$ cat config.mk
export PLATFORM = asap7
export DESIGN_NAME = sample_iterator
export DESIGN_NICKNAME = d
export VERILOG_FILES = /design/src/rtl/sample_iterator.sv
export SDC_FILE = /design/constraint.sdc
export NUM_CORES = 1
export LEC_CHECK = 0
export BUFFER_PORTS_ARGS = -buffer_cell BUFx2_ASAP7_75t_R
export CAP_MARGIN = 20
export CORE_MARGIN = 1
export CORE_UTILIZATION = 48
export CORNER = BC
export CTS_CLUSTER_SIZE = 16
export DETAILED_ROUTE_END_ITERATION = 12
export GPL_ROUTABILITY_DRIVEN = 0
export PLACE_DENSITY = 0.79
export SLEW_MARGIN = 20
export SYNTH_ARGS = -nofsm -noshare
export SYNTH_HDL_FRONTEND = slang
export SYNTH_SLANG_ARGS = --single-unit
$ cat constraint.sdc
# times in ps, capacitances in fF
create_clock -name clk -period 385 [get_ports clk]
set_input_delay 38.5 -clock clk [delete_from_list [all_inputs] [get_ports clk]]
set_output_delay 38.5 -clock clk [all_outputs]
set_load 3 [all_outputs]
$ cat src/rtl/sample_iterator.sv
// Raster sample iterator: walks a pixel-snapped bounding box at the MSAA step, one sample per cycle.
// Optional SAMPLE_ITER_STATS_EN adds a saturating per-sample counter output (sampCount_R14U).
module sample_iterator #(
  parameter int SIGFIG = 24,
  parameter int RADIX  = 10,
  parameter int VERTS  = 3,
  parameter int AXIS   = 3,
  parameter int COLORS = 3
) (
  input  logic                                            clk,
  input  logic                                            rst,
  input  logic signed [VERTS-1:0][AXIS-1:0][SIGFIG-1:0]   tri_R13S,
  input  logic        [COLORS-1:0][SIGFIG-1:0]            color_R13U,
  input  logic signed [1:0][1:0][SIGFIG-1:0]              box_R13S,
  input  logic                                            validTri_R13H,
  input  logic        [3:0]                               subSample_RnnnnU,
  output logic                                            halt_RnnnnL,
  output logic signed [VERTS-1:0][AXIS-1:0][SIGFIG-1:0]   tri_R14S,
  output logic        [COLORS-1:0][SIGFIG-1:0]            color_R14U,
  output logic signed [1:0][SIGFIG-1:0]                   sample_R14S,
  output logic                                            validSamp_R14H
`ifdef SAMPLE_ITER_STATS_EN
  ,
  output logic        [31:0]                              sampCount_R14U
`endif
);

  localparam logic [0:0] WAIT = 1'b0;
  localparam logic [0:0] TEST = 1'b1;

  logic [0:0]                                    r_state;
  logic signed [VERTS-1:0][AXIS-1:0][SIGFIG-1:0] r_tri;
  logic        [COLORS-1:0][SIGFIG-1:0]          r_color;
  logic signed [1:0][SIGFIG-1:0]                 r_sample;
  logic signed [SIGFIG-1:0]                      r_llx;
  logic signed [SIGFIG-1:0]                      r_urx;
  logic signed [SIGFIG-1:0]                      r_ury;
  logic        [SIGFIG-1:0]                      r_step;
  logic                                          r_valid;
  logic                                          r_halt;

  logic signed [SIGFIG:0] w_x_ext;
  logic signed [SIGFIG:0] w_y_ext;
  logic signed [SIGFIG:0] w_urx_ext;
  logic signed [SIGFIG:0] w_ury_ext;
  logic signed [SIGFIG:0] w_step_ext;
  logic signed [SIGFIG:0] w_nx;
  logic signed [SIGFIG:0] w_ny;
  logic                   w_x_done;
  logic                   w_y_done;

  // Non-one-hot modes fall back to one sample per pixel.
  function automatic logic [SIGFIG-1:0] step_for(input logic [3:0] sub);
    logic [SIGFIG-1:0] one;
    one = SIGFIG'(1) << RADIX;
    case (sub)
      4'b1000: step_for = one;
      4'b0100: step_for = one >> 1;
      4'b0010: step_for = one >> 2;
      4'b0001: step_for = one >> 3;
      default: step_for = one;
    endcase
  endfunction

  // One guard bit keeps x+step from wrapping near the positive coordinate limit.
  assign w_x_ext    = $signed({r_sample[0][SIGFIG-1], r_sample[0]});
  assign w_y_ext    = $signed({r_sample[1][SIGFIG-1], r_sample[1]});
  assign w_urx_ext  = $signed({r_urx[SIGFIG-1], r_urx});
  assign w_ury_ext  = $signed({r_ury[SIGFIG-1], r_ury});
  assign w_step_ext = $signed({1'b0, r_step});
  assign w_nx       = w_x_ext + w_step_ext;
  assign w_ny       = w_y_ext + w_step_ext;
  assign w_x_done   = (w_nx > w_urx_ext);
  assign w_y_done   = (w_ny > w_ury_ext);

  always_ff @(posedge clk or negedge rst) begin
    if (!rst) begin
      r_state  <= WAIT;
      r_tri    <= '0;
      r_color  <= '0;
      r_sample <= '0;
      r_llx    <= '0;
      r_urx    <= '0;
      r_ury    <= '0;
      r_step   <= '0;
      r_valid  <= 1'b0;
      r_halt   <= 1'b1;
    end else begin
      case (r_state)
        WAIT: begin
          if (validTri_R13H) begin
            r_tri       <= tri_R13S;
            r_color     <= color_R13U;
            r_llx       <= box_R13S[0][0];
            r_urx       <= box_R13S[1][0];
            r_ury       <= box_R13S[1][1];
            r_sample[0] <= box_R13S[0][0];
            r_sample[1] <= box_R13S[0][1];
            r_step      <= step_for(subSample_RnnnnU);
            r_valid     <= 1'b1;
            r_halt      <= 1'b0;
            r_state     <= TEST;
          end
        end
        TEST: begin
          if (w_x_done) begin
            if (w_y_done) begin
              r_valid <= 1'b0;
              r_halt  <= 1'b1;
              r_state <= WAIT;
            end else begin
              r_sample[0] <= r_llx;
              r_sample[1] <= w_ny[SIGFIG-1:0];
            end
          end else begin
            r_sample[0] <= w_nx[SIGFIG-1:0];
          end
        end
        default: begin
          r_valid <= 1'b0;
          r_halt  <= 1'b1;
          r_state <= WAIT;
        end
      endcase
    end
  end

  assign halt_RnnnnL    = r_halt;
  assign tri_R14S       = r_tri;
  assign color_R14U     = r_color;
  assign sample_R14S    = r_sample;
  assign validSamp_R14H = r_valid;

`ifdef SAMPLE_ITER_STATS_EN
  logic [31:0] r_count;

  function automatic logic [31:0] sat_inc(input logic [31:0] v);
    sat_inc = (v == 32'hFFFF_FFFF) ? v : v + 32'd1;
  endfunction

  always_ff @(posedge clk or negedge rst) begin
    if (!rst) begin
      r_count <= '0;
    end else if (r_valid) begin
      r_count <= sat_inc(r_count);
    end
  end

  assign sampCount_R14U = r_count;
`endif

endmodule

Word-level counts from Yosys, hierarchy flattened

Cells that the tools add are included.

Word-level logic and storage cells: 56
Output and inout port bits: 338
Flip-flop bits (word level): 435
Bits of input ports: 391

Mux-type cells: 18
Equal/unequal tests: 8
Bitwise logic cells: 1
Reduce and logical (&&, ||, !) cells: 4
$lt $le $gt $ge: 2
Add/sub/neg operators: 2

Operators with widths:

| operator                                              | number |
|---|---|
| 2-to-1 mux 48 bit                                     | 2 |
| one-hot mux 48 bit (2 select lines)                   | 1 |
| adder 24 x 25 -> 25 bit                               | 2 |
| > comparator 25 x 24 -> 1 bit                         | 2 |
| 2-to-1 mux 24 bit                                     | 2 |
| one-hot mux 11 bit (3 select lines)                   | 1 |
| 2-to-1 mux 1 bit                                      | 9 |
| one-hot mux 1 bit (2 select lines)                    | 3 |
| AND reduction 3 bit                                   | 2 |
| == test 4 x 1 -> 1 bit, second input constant         | 1 |
| == test 4 x 2 -> 1 bit, second input constant         | 1 |
| == test 4 x 3 -> 1 bit, second input constant         | 1 |
| inequality test 2 x 1 -> 1 bit, second input constant | 2 |
| inequality test 2 bit, second input constant          | 2 |
| AND reduction 2 bit                                   | 2 |
| inequality test 3 bit, second input constant          | 1 |
| NOT 1 bit                                             | 1 |

Logic depth before layout (Yosys ltp)

Gate-level depths: netlist of the first run.

Word-level depth: 5
Mapped depth: 18
Mapped depth without buffers: 15

Worst setup path before layout of the first run

OpenSTA, ideal clock, no wires.

Path type: register to register
From: reg r_step[8]
To: reg r_sample, in the netlist sample_R14S[2]
Stages on the path, launching flop included: 16
Arrival: 399.6 ps
Path slack: -29.3 ps
Clock period less this slack: 414.3 ps
Library setup time: 14.7 ps
Buffers on the path: 1
Required time: 370.3 ps
Path through: DFFASRHQNx1 INVx1 FAx1 OAI22x1 OA21x2 AO32x1 OR2x2 AO221x1 OR3x1 OA211x2 OA21x2 OR3x2 OR2x6 NAND2x1 BUFx3 OA21x2

Cells in the longest elaborated chain, start to end: 4
Elaborated cells on any way between the ends: 8
Those cells by class: 2 x add/sub; 2 x order compare; 1 x eq/ne; 2 x mux; 1 x reduce/logical

Ends and longest elaborated chain:

| item                                                                       | RTL line | RTL |
|---|---|---|
| start, declared                                                            | 38       | `logic [SIGFIG-1:0] r_step;` |
| start signal, assigned                                                     | 99       | `r_step <= step_for(subSample_RnnnnU);` |
| adder 24 x 25 -> 25 bit, on equally long branches                          | 71, 72   |  |
| > comparator 25 x 24 -> 1 bit, on equally long branches                    | 73, 74   |  |
| 2-to-1 mux 24 bit or inequality test 3 bit (tied branches)                 | n/a      |  |
| one-hot mux 48 bit (2 select lines) or AND reduction 2 bit (tied branches) | n/a      |  |
| end, declared                                                              | 34       | `logic signed [1:0][SIGFIG-1:0] r_sample;` |

Parallel ways exist; a longest one is shown, timed or not.
A chain may end at the register's enable or synchronous reset.

Final worst setup path of the first run

From: reg r_step[7]
To: reg r_sample, in the netlist sample_R14S[15]

The elaborated chain is that of the path after synthesis.

==> metrics.csv, run 1 <==
metric,value,unit
setup_violations,44,
syn_to_final_growth,47.6,%
hold_ws,-0.713,ps
initial_core_util,0.486,
path_clk_slew,14,ps
fin_ws,-34.2,ps
path_class,register to register,
coreArea,637,um2
ys_seq_elements,415,
ctsRootBufferMaster,BUFx8,
finalHoldViolCount,1,
drc,0,
ys_types,45,
grt_pass1_wl,16500,um
post-route-period-util,1.09,
grt_max_degree,191,
via_per_inst,7.42,
slew_viol_final,0,
synth_comb_area_leader,compound AO/OA/AOI/OAI gates,
drv_cap,0,
wire_per_inst,2.69,um
violations,"negative hold slack, negative setup slack",
port_buffers,728,
tightest_slew,251,ps
die_w,27.4,um
async_flop_share,1.00,
ant_nets,0,
ys_warn_count,1,
cp_max_fo,5,
cts_tree,built,
syn_inst,2240,
clk_latency,78,ps
drtPass1Iterations,5,
place_hpwl,6940,um
hp-class,input port to register,
mostFrequentLayoutCells,"1531 x BUFx2, 415 x AO21x1, 415 x DFFASRHQNx1, 415 x TIEHIx1, 390 x INVx1",
cp.arrival,482,ps
cts-buffers-inserted,29,
grt_setup_unrepaired,true,
grt_overflow,0,
yosysSeqAreaShare,0.508,
finish.utilization,0.718,
htree_levels,1,
drtIter0Drc,1015,
grtUsageTotal,0.171,
layoutNonFillerInstCount,4408,
synth-xor-area-share,0.0254,
grt_pass1_vias,28809,
syn_area_per_cell,0.138,um2
dr_total_vias,32719,
diodes,0,
cts_buffer_depth,3,
synth_ff_type,DFFASRHQNx1,
fillerInstances,2384,
syn-cell-area,310,um2
period_needed,419,ps
die-area,751,um2
io_pins,729,
final_common_cell,BUFx2,
drt_wl_total,11900,um
dpl.cell_count,3554,
fmax,2390,MHz
chipHeight,27.4,um
synth_fa_ha_area_frac,0.00513,
nNetsFinal,4568,
synth_compound_area_frac,0.188,
slew-limit-headroom,0.217,
clkSinkCount,415,
status,finished with violations,
crit_required,448,ps
power_density,23800,nW/um2
skew,9.60,ps
cp-start-kind,register,
synthSimpleGateAreaFrac,0.176,
fp-row-count,93,
drive_above_1_share,0.454,
ir_worst_vdd,8.81,mV
end_kind,register,
leakage,228,nW
[where the power goes]
group          total, mW  leakage (nW)  internal [mW]  switching, mW
sequential          3.23          47.6           2.74          0.491
clock               1.28          9.25          0.675          0.603
combinational       6.39           171           3.04           3.34
[routing by layer]
metal  share of wire  wire, um  global-route usage
M2              0.25      3010               0.362
M3              0.48      5750               0.346
M4              0.20      2410              0.0801
M5             0.059       695              0.0541
M6           0.00067         8                   0
M7           0.00017         2                   0
[flip-flops by register name (all words and copies together) (netlist names), 4 cells and up]
name and count:
tri_R14S 216, r_urx 24, sample_R14S 48, r_llx 24
r_step 4, r_ury 24, color_R14U 72
[worst paths after layout]
kind                                       startpoint                     endpoint  slack, ps  cells after the start
max                             r_step[7]$_DFFE_PN0P_  sample_R14S[15]$_DFFE_PN0P_        -34                     18
min                                      box_R13S[44]  sample_R14S[44]$_DFFE_PN0P_       -0.7                      4
max reg2reg                     r_step[7]$_DFFE_PN0P_  sample_R14S[15]$_DFFE_PN0P_        -34                     18
min reg2reg                validSamp_R14H$_DFFE_PN0P_   validSamp_R14H$_DFFE_PN0P_         40                      1
max in group asynchronous                         rst   color_R14U[38]$_DFFE_PN0P_        217                      5
min in group asynchronous                         rst        r_llx[17]$_DFFE_PN0P_         14                      4
[timing repair]
item | in CTS | in global routing
hold endpoints to repair | 494 | 51
hold buffers | 721 | 83
gates cloned | 2 | 0
setup buffers | 12 | 3
resized for setup | 11 | 3
setup endpoints to repair | 44 | 44
pin swaps | 9 | 7
[synth_stat cells (all sizes together), types with 10 or more instances]
library cell | number | share of area
AO21 | 416 | 0.12
DFFASRHQN | 415 | 0.51
INV | 393 | 0.056
AND3 | 350 | 0.099
BUF | 167 | 0.041
NOR2 | 71 | 0.020
OA21 | 51 | 0.017
OR3 | 46 | 0.013
NAND2 | 44 | 0.012
XNOR2 | 39 | 0.020
AND2 | 34 | 0.0096
AO221 | 26 | 0.012
OR2 | 23 | 0.0068
OA211 | 22 | 0.0083
AOI21 | 20 | 0.0075
AND4 | 16 | 0.0053
OR4 | 13 | 0.0043
OAI21 | 11 | 0.0041
XOR2 | 10 | 0.0052
[cell type report]
cell class | instances | area [um2] | share of cell area
multi-input combinational | 1264 | 123 | 0.270
inverter | 393 | 17.3 | 0.0377
sequential | 415 | 157 | 0.344
tap | 233 | 6.79 | 0.0149
timing repair buffer | 1657 | 125 | 0.274
tie | 415 | 18.2 | 0.0397
clock inverter | 1 | 0.437 | 0.000956
clock buffer | 30 | 8.94 | 0.0195
[metrics by stage]
stage / cell area [um2] / total power [mW] / hold slack, ps / worst slack, ps / setup TNS [ps]
after floorplan: 329 / 7.50 / 12.7 / -26.6 / -818
after global placement: 387 / 8.90 / 39.3 / -27.9 / -908
after detailed placement: 387 / 8.98 / 39.6 / -33.1 / -1123
after CTS: 450 / 10.6 / -16.0 / -25.1 / -810
after global routing: 457 / 11.1 / 0.558 / -43.5 / -1579
final: 457 / 10.9 / -0.713 / -34.2 / -1180
[critical path: stages, from the launching register on]
cell and delay, ps:
DFFASRHQNx1 50, BUFx3 21, NOR2x2 10, FAx1 13, BUFx3 20, MAJx2 23
OR5x1 31, AO32x1 28, XNOR2x2 22, AND4x1 23, AND4x1 24, AND4x1 24
AOI211x1 11, NAND2x1 20, OAI22x1 22, BUFx3 25, BUFx6f 14, AND2x4 14
AOI21x1 8
[kinds of logic (layout without fill, tap and decap cells)]
kind of cell	count (synthesis)	in the layout
simple gates	612	612
other cells	1	415
xor+xnor	49	49
compound gates	592	592
buf+inv	560	2081
fa+ha+maj	11	11
flops	415	415
Power figures use the tool's default switching activity.
==> run 2, diff against run 1 <==
--- a/config.mk
+++ b/config.mk
@@ -5,6 +5,7 @@
 export SDC_FILE = /design/constraint.sdc
 export NUM_CORES = 1
 export LEC_CHECK = 0
+export ABC_CLOCK_PERIOD_IN_PS = 385
 export BUFFER_PORTS_ARGS = -buffer_cell BUFx2_ASAP7_75t_R
 export CAP_MARGIN = 20
 export CORE_MARGIN = 1
@@ -14,6 +15,7 @@
 export DETAILED_ROUTE_END_ITERATION = 12
 export GPL_ROUTABILITY_DRIVEN = 0
 export PLACE_DENSITY = 0.79
+export SKIP_LAST_GASP = 1
 export SLEW_MARGIN = 20
 export SYNTH_ARGS = -nofsm -noshare
 export SYNTH_HDL_FRONTEND = slang
==> run 2 against run 1 <==
Effect of this change: the flow finishes with violations (negative setup slack); global-route usage stayed put; count of clock-buffer cells in the layout stayed put; combinational power hardly changed; sequential cell count stayed put; largest power group unchanged.
==> metrics.csv, run 2 (synthesis results as in run 1) <==
metric,value,unit,change
grt_max_degree,191,,unchanged
drtPass1Iterations,4,,was 5
grtUsageTotal,0.171,,unchanged
syn_to_final_growth,47.6,%,unchanged
grt_pass1_vias,28809,,unchanged
htree_levels,1,,unchanged
tightest_slew,246,ps,was 251 ps
status,finished with violations,,unchanged
drtIter0Drc,1000,,was 1015
hp-class,input port to register,,unchanged
cts_buffer_depth,3,,unchanged
grt_overflow,0,,unchanged
post-route-period-util,1.09,,about the same
dpl.cell_count,3554,,unchanged
dr_total_vias,32722,,was 32719
clk_latency,78,ps,about the same
fp-row-count,93,,unchanged
largest_reg_flops,216,,unchanged
cp_max_fo,5,,unchanged
fmax,2390,MHz,about the same
grt_setup_unrepaired,true,,unchanged
period_needed,419,ps,about the same
coreArea,637,um2,unchanged
path_clk_slew,12,ps,was 14 ps
drc,0,,unchanged
design_area,457,um2,unchanged
drv_cap,0,,unchanged
final_common_cell,BUFx2,,unchanged
slew_viol_final,0,,unchanged
die_w,27.4,um,unchanged
port_buffers,728,,unchanged
nNetsFinal,4568,,unchanged
power_density,23800,nW/um2,about the same
chipHeight,27.4,um,unchanged
io_pins,729,,unchanged
leakage,228,nW,unchanged
ctsRootBufferMaster,BUFx8,,unchanged
clkSinkCount,415,,unchanged
die-area,751,um2,unchanged
cts_tree,built,,unchanged
tns,-1190,ps,was -1180 ps
finalHoldViolCount,0,,was 1
skew,9.60,ps,about the same
crit_path_cell_trace,"BUFx3, NOR2x2, FAx1, BUFx3, MAJx2, OR5x1, AO32x1, XNOR2x2, AND4x1, AND4x1, AND4x1, AOI211x1, NAND2x1, OAI22x1, BUFx3, BUFx6f, AND2x4, AOI21x1",,unchanged
cp-start-kind,register,,unchanged
cp.arrival,482,ps,about the same
place_hpwl,6940,um,unchanged
end_kind,register,,unchanged
drive_above_1_share,0.454,,unchanged
ir_worst_vdd,8.81,mV,about the same
cts-buffers-inserted,29,,unchanged
dpl_cell_area,387,um2,unchanged
violations,negative setup slack,,"was negative hold slack, negative setup slack"
r2r_setup_slack,-34,ps,about the same
initial_core_util,0.486,,unchanged
slew-limit-headroom,0.231,,was 0.217
fin_ws,-34.1,ps,was -34.2 ps
mostFrequentLayoutCells,"1531 x BUFx2, 415 x AO21x1, 415 x DFFASRHQNx1, 415 x TIEHIx1, 390 x INVx1",,unchanged
layoutNonFillerInstCount,4408,,unchanged
finish.utilization,0.718,,unchanged
drt_wl_total,11900,um,about the same
path_class,register to register,,unchanged
via_per_inst,7.42,,about the same
crit_required,448,ps,about the same
grt_pass1_wl,16500,um,unchanged
slowest_delay,50,ps,about the same
slowest_stage,DFFASRHQNx1,,unchanged
wire_per_inst,2.69,um,about the same
ant_nets,0,,unchanged
diodes,0,,unchanged
setup_violations,44,,unchanged
run 2: path summary, 6_finish.rpt:
| kind | start | endpoint | cells past startpoint |
|---|---|---|---|
| max in group asynchronous | rst | color_R14U[38]$_DFFE_PN0P_ | 5 |
| max | r_step[7]$_DFFE_PN0P_ | sample_R14S[15]$_DFFE_PN0P_ | 18 |
| min reg2reg | validSamp_R14H$_DFFE_PN0P_ | validSamp_R14H$_DFFE_PN0P_ | 1 |
| min | box_R13S[44] | sample_R14S[44]$_DFFE_PN0P_ | 4 |
| max reg2reg | r_step[7]$_DFFE_PN0P_ | sample_R14S[15]$_DFFE_PN0P_ | 18 |
| min in group asynchronous | rst | r_llx[17]$_DFFE_PN0P_ | 4 |
run 2: what timing repair did:
item	4_1_cts	5_1_grt
cloned	2	0
setup endpoints to repair	44	44
gates resized for setup	11	3
endpoints found under the hold margin	494	51
hold buffers	721	83
pin swaps	9	7
setup buffers	12	3
run 2: cell type report:
cell class,instances,area (um2)
fill,2384,180
sequential,415,157
timing repair buffer,1657,125
multi-input combinational,1264,123
tie,415,18.2
inverter,393,17.3
clock buffer,30,8.94
tap,233,6.79
clock inverter,1,0.437
run 2: power breakdown:
group          total (mW)  switching [mW]  internal, mW
logic                6.39            3.34          3.04
clock network        1.28           0.602         0.675
registers            3.23           0.490          2.74
run 2: worst max-delay path: cells and delay by family, from the launching register on:
family | cells | cell delay [ps]
buf+inv | 4 | 80
flops | 1 | 50
xor+xnor | 1 | 22
simple gates | 7 | 145
fa+ha+maj | 2 | 37
compound gates | 4 | 68
run 2: layer usage:
layer	global-route usage	share of wire	up-vias	wire, um
M4	0.0801	0.21	696	2440
M2	0.362	0.25	16518	2980
M7	0	0.00017	-	2
M6	0	0.00084	2	10
M5	0.0541	0.057	16	678
M3	0.346	0.49	4659	5760
M1	-	-	10831	-
run 2: through the flow:
step	setup WS, ps	power, mW	hold slack (ps)
after detailed placement	-33.1	8.98	39.6
after global routing	-43.5	11.1	0.558
after CTS	-25.1	10.6	-16.0
final	-34.1	10.9	0.327
after global placement	-27.9	8.90	39.3
after floorplan	-26.6	7.50	12.7
==> run 3, diff against run 2 <==
--- a/config.mk
+++ b/config.mk
@@ -5,11 +5,12 @@
 export SDC_FILE = /design/constraint.sdc
 export NUM_CORES = 1
 export LEC_CHECK = 0
+export ABC_AREA = 1
 export ABC_CLOCK_PERIOD_IN_PS = 385
 export BUFFER_PORTS_ARGS = -buffer_cell BUFx2_ASAP7_75t_R
 export CAP_MARGIN = 20
 export CORE_MARGIN = 1
-export CORE_UTILIZATION = 48
+export CORE_UTILIZATION = 49
 export CORNER = BC
 export CTS_CLUSTER_SIZE = 16
 export DETAILED_ROUTE_END_ITERATION = 12
==> run 3 against run 2 <==
Effect of this change: the run still ends with negative setup slack unresolved; setup slack better by 21 ps; die area up 4.5%; sequential share of layout area shrank 2.4 points; sequential power fell by 3%; sequential cell count unchanged.
==> metrics.csv, run 3 <==
metric,value,unit,change
status,finished with violations,,unchanged
violations,negative setup slack,,unchanged
ys_seq_elements,415,,unchanged
hold_ws,3.31,ps,was 0.327 ps
ys_warn_count,1,,unchanged
seq_power_share,0.275,,was 0.296
syn_inst,2454,,was 2240
dpl_cell_area,411,um2,was 387 um2
leakage,252,nW,was 228 nW
comb_power_share,0.615,,was 0.586
grt_overflow,0,,unchanged
design_area,491,um2,was 457 um2
wire_per_inst,2.41,um,was 2.69 um
power_density,23200,nW/um2,was 23800 nW/um2
fin_ws,-13.6,ps,was -34.1 ps
skew,10.0,ps,was 9.60 ps
cts_buffer_depth,3,,unchanged
drt_wl_total,11500,um,was 11900 um
drv_cap,0,,unchanged
hp-class,input port to register,,unchanged
post-route-period-util,1.04,,was 1.09
slew-limit-headroom,0.276,,was 0.231
die-area,786,um2,was 751 um2
slowest_delay,49,ps,was 50 ps
io_pins,729,,unchanged
via_per_inst,6.98,,was 7.42
syn_to_final_growth,48.0,%,was 47.6%
chipHeight,28.0,um,was 27.4 um
coreArea,673,um2,was 637 um2
grt_pass1_wl,16700,um,was 16500 um
cts-buffers-inserted,29,,unchanged
fmax,2510,MHz,was 2390 MHz
drc,0,,unchanged
largest_reg_flops,216,,unchanged
slowest_stage,DFFASRHQNx1,,unchanged
grt_setup_unrepaired,true,,unchanged
synth_area_leaders,"DFFASRHQNx1 47%, AO21x1 10%, AND3x1 9.5%",,"was DFFASRHQNx1 51%, AO21x1 12%, AND3x1 9.9%"
cp.arrival,456,ps,was 482 ps
slew_viol_final,0,,unchanged
synth_ff_type,DFFASRHQNx1,,unchanged
path_clk_slew,13,ps,was 12 ps
syn-cell-area,332,um2,was 310 um2
tightest_slew,232,ps,was 246 ps
dr_total_vias,33411,,was 32722
cts_tree,built,,unchanged
path_class,register to register,,unchanged
tns,-308,ps,was -1190 ps
internal-power,6.32,mW,was 6.46 mW
clkSinkCount,415,,unchanged
cp_max_fo,7,,was 5
yosysSeqAreaShare,0.474,,was 0.508
ir_worst_vdd,11.1,mV,was 8.81 mV
htree_levels,1,,unchanged
yosys.area.top_type_share,0.474,,was 0.508
mostFrequentLayoutCells,"1628 x BUFx2, 443 x INVx1, 415 x DFFASRHQNx1, 415 x TIEHIx1, 390 x AO21x1",,"was 1531 x BUFx2, 415 x AO21x1, 415 x DFFASRHQNx1, 415 x TIEHIx1, 390 x INVx1"
ctsRootBufferMaster,BUFx8,,unchanged
crit_path_cell_trace,"BUFx3, NOR2x2, FAx1, INVx1, NAND2x1, AOI21x1, BUFx6f, NAND3x1, BUFx3, NOR3x1, OAI21x1, NAND2x1, OAI21x1, NOR2x1, BUFx3, NAND3x1, OAI21x1, NAND2x1, OAI21x1, BUFx4, NAND2x2, OAI21x1",,"was BUFx3, NOR2x2, FAx1, BUFx3, MAJx2, OR5x1, AO32x1, XNOR2x2, AND4x1, AND4x1, AND4x1, AOI211x1, NAND2x1, OAI22x1, BUFx3, BUFx6f, AND2x4, AOI21x1"
p_clk_frac,0.111,,was 0.117
nNetsFinal,4940,,was 4568
fp-row-count,96,,was 93
diodes,0,,unchanged
dp_slack,-16.4,ps,was -33.1 ps
grtUsageTotal,0.165,,was 0.171
grt_pass1_vias,30129,,was 28809
critPathMostFrequentCell,OAI21x1,,
switchingPower,5.09,mW,was 4.44 mW
r2r_setup_slack,-14,ps,was -34 ps
drive_above_1_share,0.446,,was 0.454
drtIter0Drc,834,,was 1000
finalHoldViolCount,0,,unchanged
grt_max_degree,126,,was 191
clk_latency,79,ps,was 78 ps
end_kind,register,,unchanged
fillerInstances,2550,,was 2384
swShare,0.446,,was 0.407
crit_required,442,ps,was 448 ps
drtPass1Iterations,4,,unchanged
synth_common_cells,"447 x INVx1, 415 x DFFASRHQNx1, 390 x AO21x1",,"was 415 x AO21x1, 415 x DFFASRHQNx1, 392 x INVx1"
synth_most_common_cell,INVx1,,
ys_types,35,,was 45
async_flop_share,1.00,,unchanged
port_buffers,728,,unchanged
final_common_cell,BUFx2,,unchanged
ant_nets,0,,unchanged
setup_violations,39,,was 44
initial_core_util,0.493,,was 0.486
yosys.area.top_type,DFFASRHQNx1,,unchanged
finish.utilization,0.730,,was 0.718
place_hpwl,6970,um,was 6940 um
period_needed,399,ps,was 419 ps
syn_area_per_cell,0.135,um2,was 0.138 um2
die_w,28.0,um,was 27.4 um
cp-start-kind,register,,unchanged
[run 3: path summary, 6_finish.rpt]
check | from | to | cells after the start
max | r_step[7]$_DFFE_PN0P_ | sample_R14S[18]$_DFFE_PN0P_ | 22
min | box_R13S[4] | sample_R14S[4]$_DFFE_PN0P_ | 6
max reg2reg | r_step[7]$_DFFE_PN0P_ | sample_R14S[18]$_DFFE_PN0P_ | 22
min reg2reg | halt_RnnnnL$_DFFE_PN1P_ | halt_RnnnnL$_DFFE_PN1P_ | 1
max in group asynchronous | rst | tri_R14S[176]$_DFFE_PN0P_ | 5
min in group asynchronous | rst | halt_RnnnnL$_DFFE_PN1P_ | 5
[run 3: stage by stage]
| stage | power, mW | cells |
|---|---|---|
| final | 11.4 | 4788 |
| after global routing | 11.7 | 4788 |
| after CTS | 11.1 | 4652 |
| after detailed placement | 9.46 | 3818 |
| after global placement | 9.41 | 3818 |
| after floorplan | 7.91 | 2868 |
[run 3: cell type report]
type,count,area [um2],share of cell area
Sequential cell,415,157,0.320
Multi-Input combinational cell,1425,143,0.291
Timing Repair Buffer,1797,136,0.277
Inverter,464,20.6,0.0420
Tie cell,415,18.2,0.0369
Clock buffer,30,8.94,0.0182
Tap cell,241,7.03,0.0143
Clock inverter,1,0.146,0.000297
[run 3: worst max-delay path, delay by kind of cell, from the launching register on]
family | cells | cell delay, ps
adders and majority gates | 1 | 18
and+or+nand+nor | 9 | 99
buffers and inverters | 6 | 123
DFF | 1 | 49
AOI/OAI and AO/OA | 6 | 81
[run 3: cell families after synthesis]
kind of cell / synth area share
AOI/OAI and AO/OA: 0.173
xor gates and xnor gates: 0.0165
adders and majority gates: 0.00518
buffers and inverters: 0.0975
DFF: 0.474
other: 0.000132
and+or+nand+nor: 0.234
[run 3: timing repair]
action | in CTS | in global routing
setup buffers | 23 | 9
endpoints found under the setup margin | 40 | 43
gates cloned | 4 | 1
resized for setup | 20 | 10
hold endpoints to repair | 470 | 85
hold buffers | 777 | 124
pin swaps | 52 | 29
[run 3: routing by layer]
layer	global-route usage	wire [um]	vias up
M7	0	5	-
M1	-	-	11546
M5	0.0718	810	18
M6	0.000626	12	4
M4	0.0620	1920	726
M2	0.339	3070	17193
M3	0.342	5730	3924
[run 3: power by group through the flow]
stage	logic [mW]	registers, mW	clock network, mW
2_1_floorplan	4.85	3.06	0
4_1_cts	6.76	3.09	1.25
5_1_grt	7.21	3.16	1.29
6_report	7.01	3.13	1.26
3_5_place_dp	6.34	3.12	0
3_3_place_gp	6.30	3.11	0
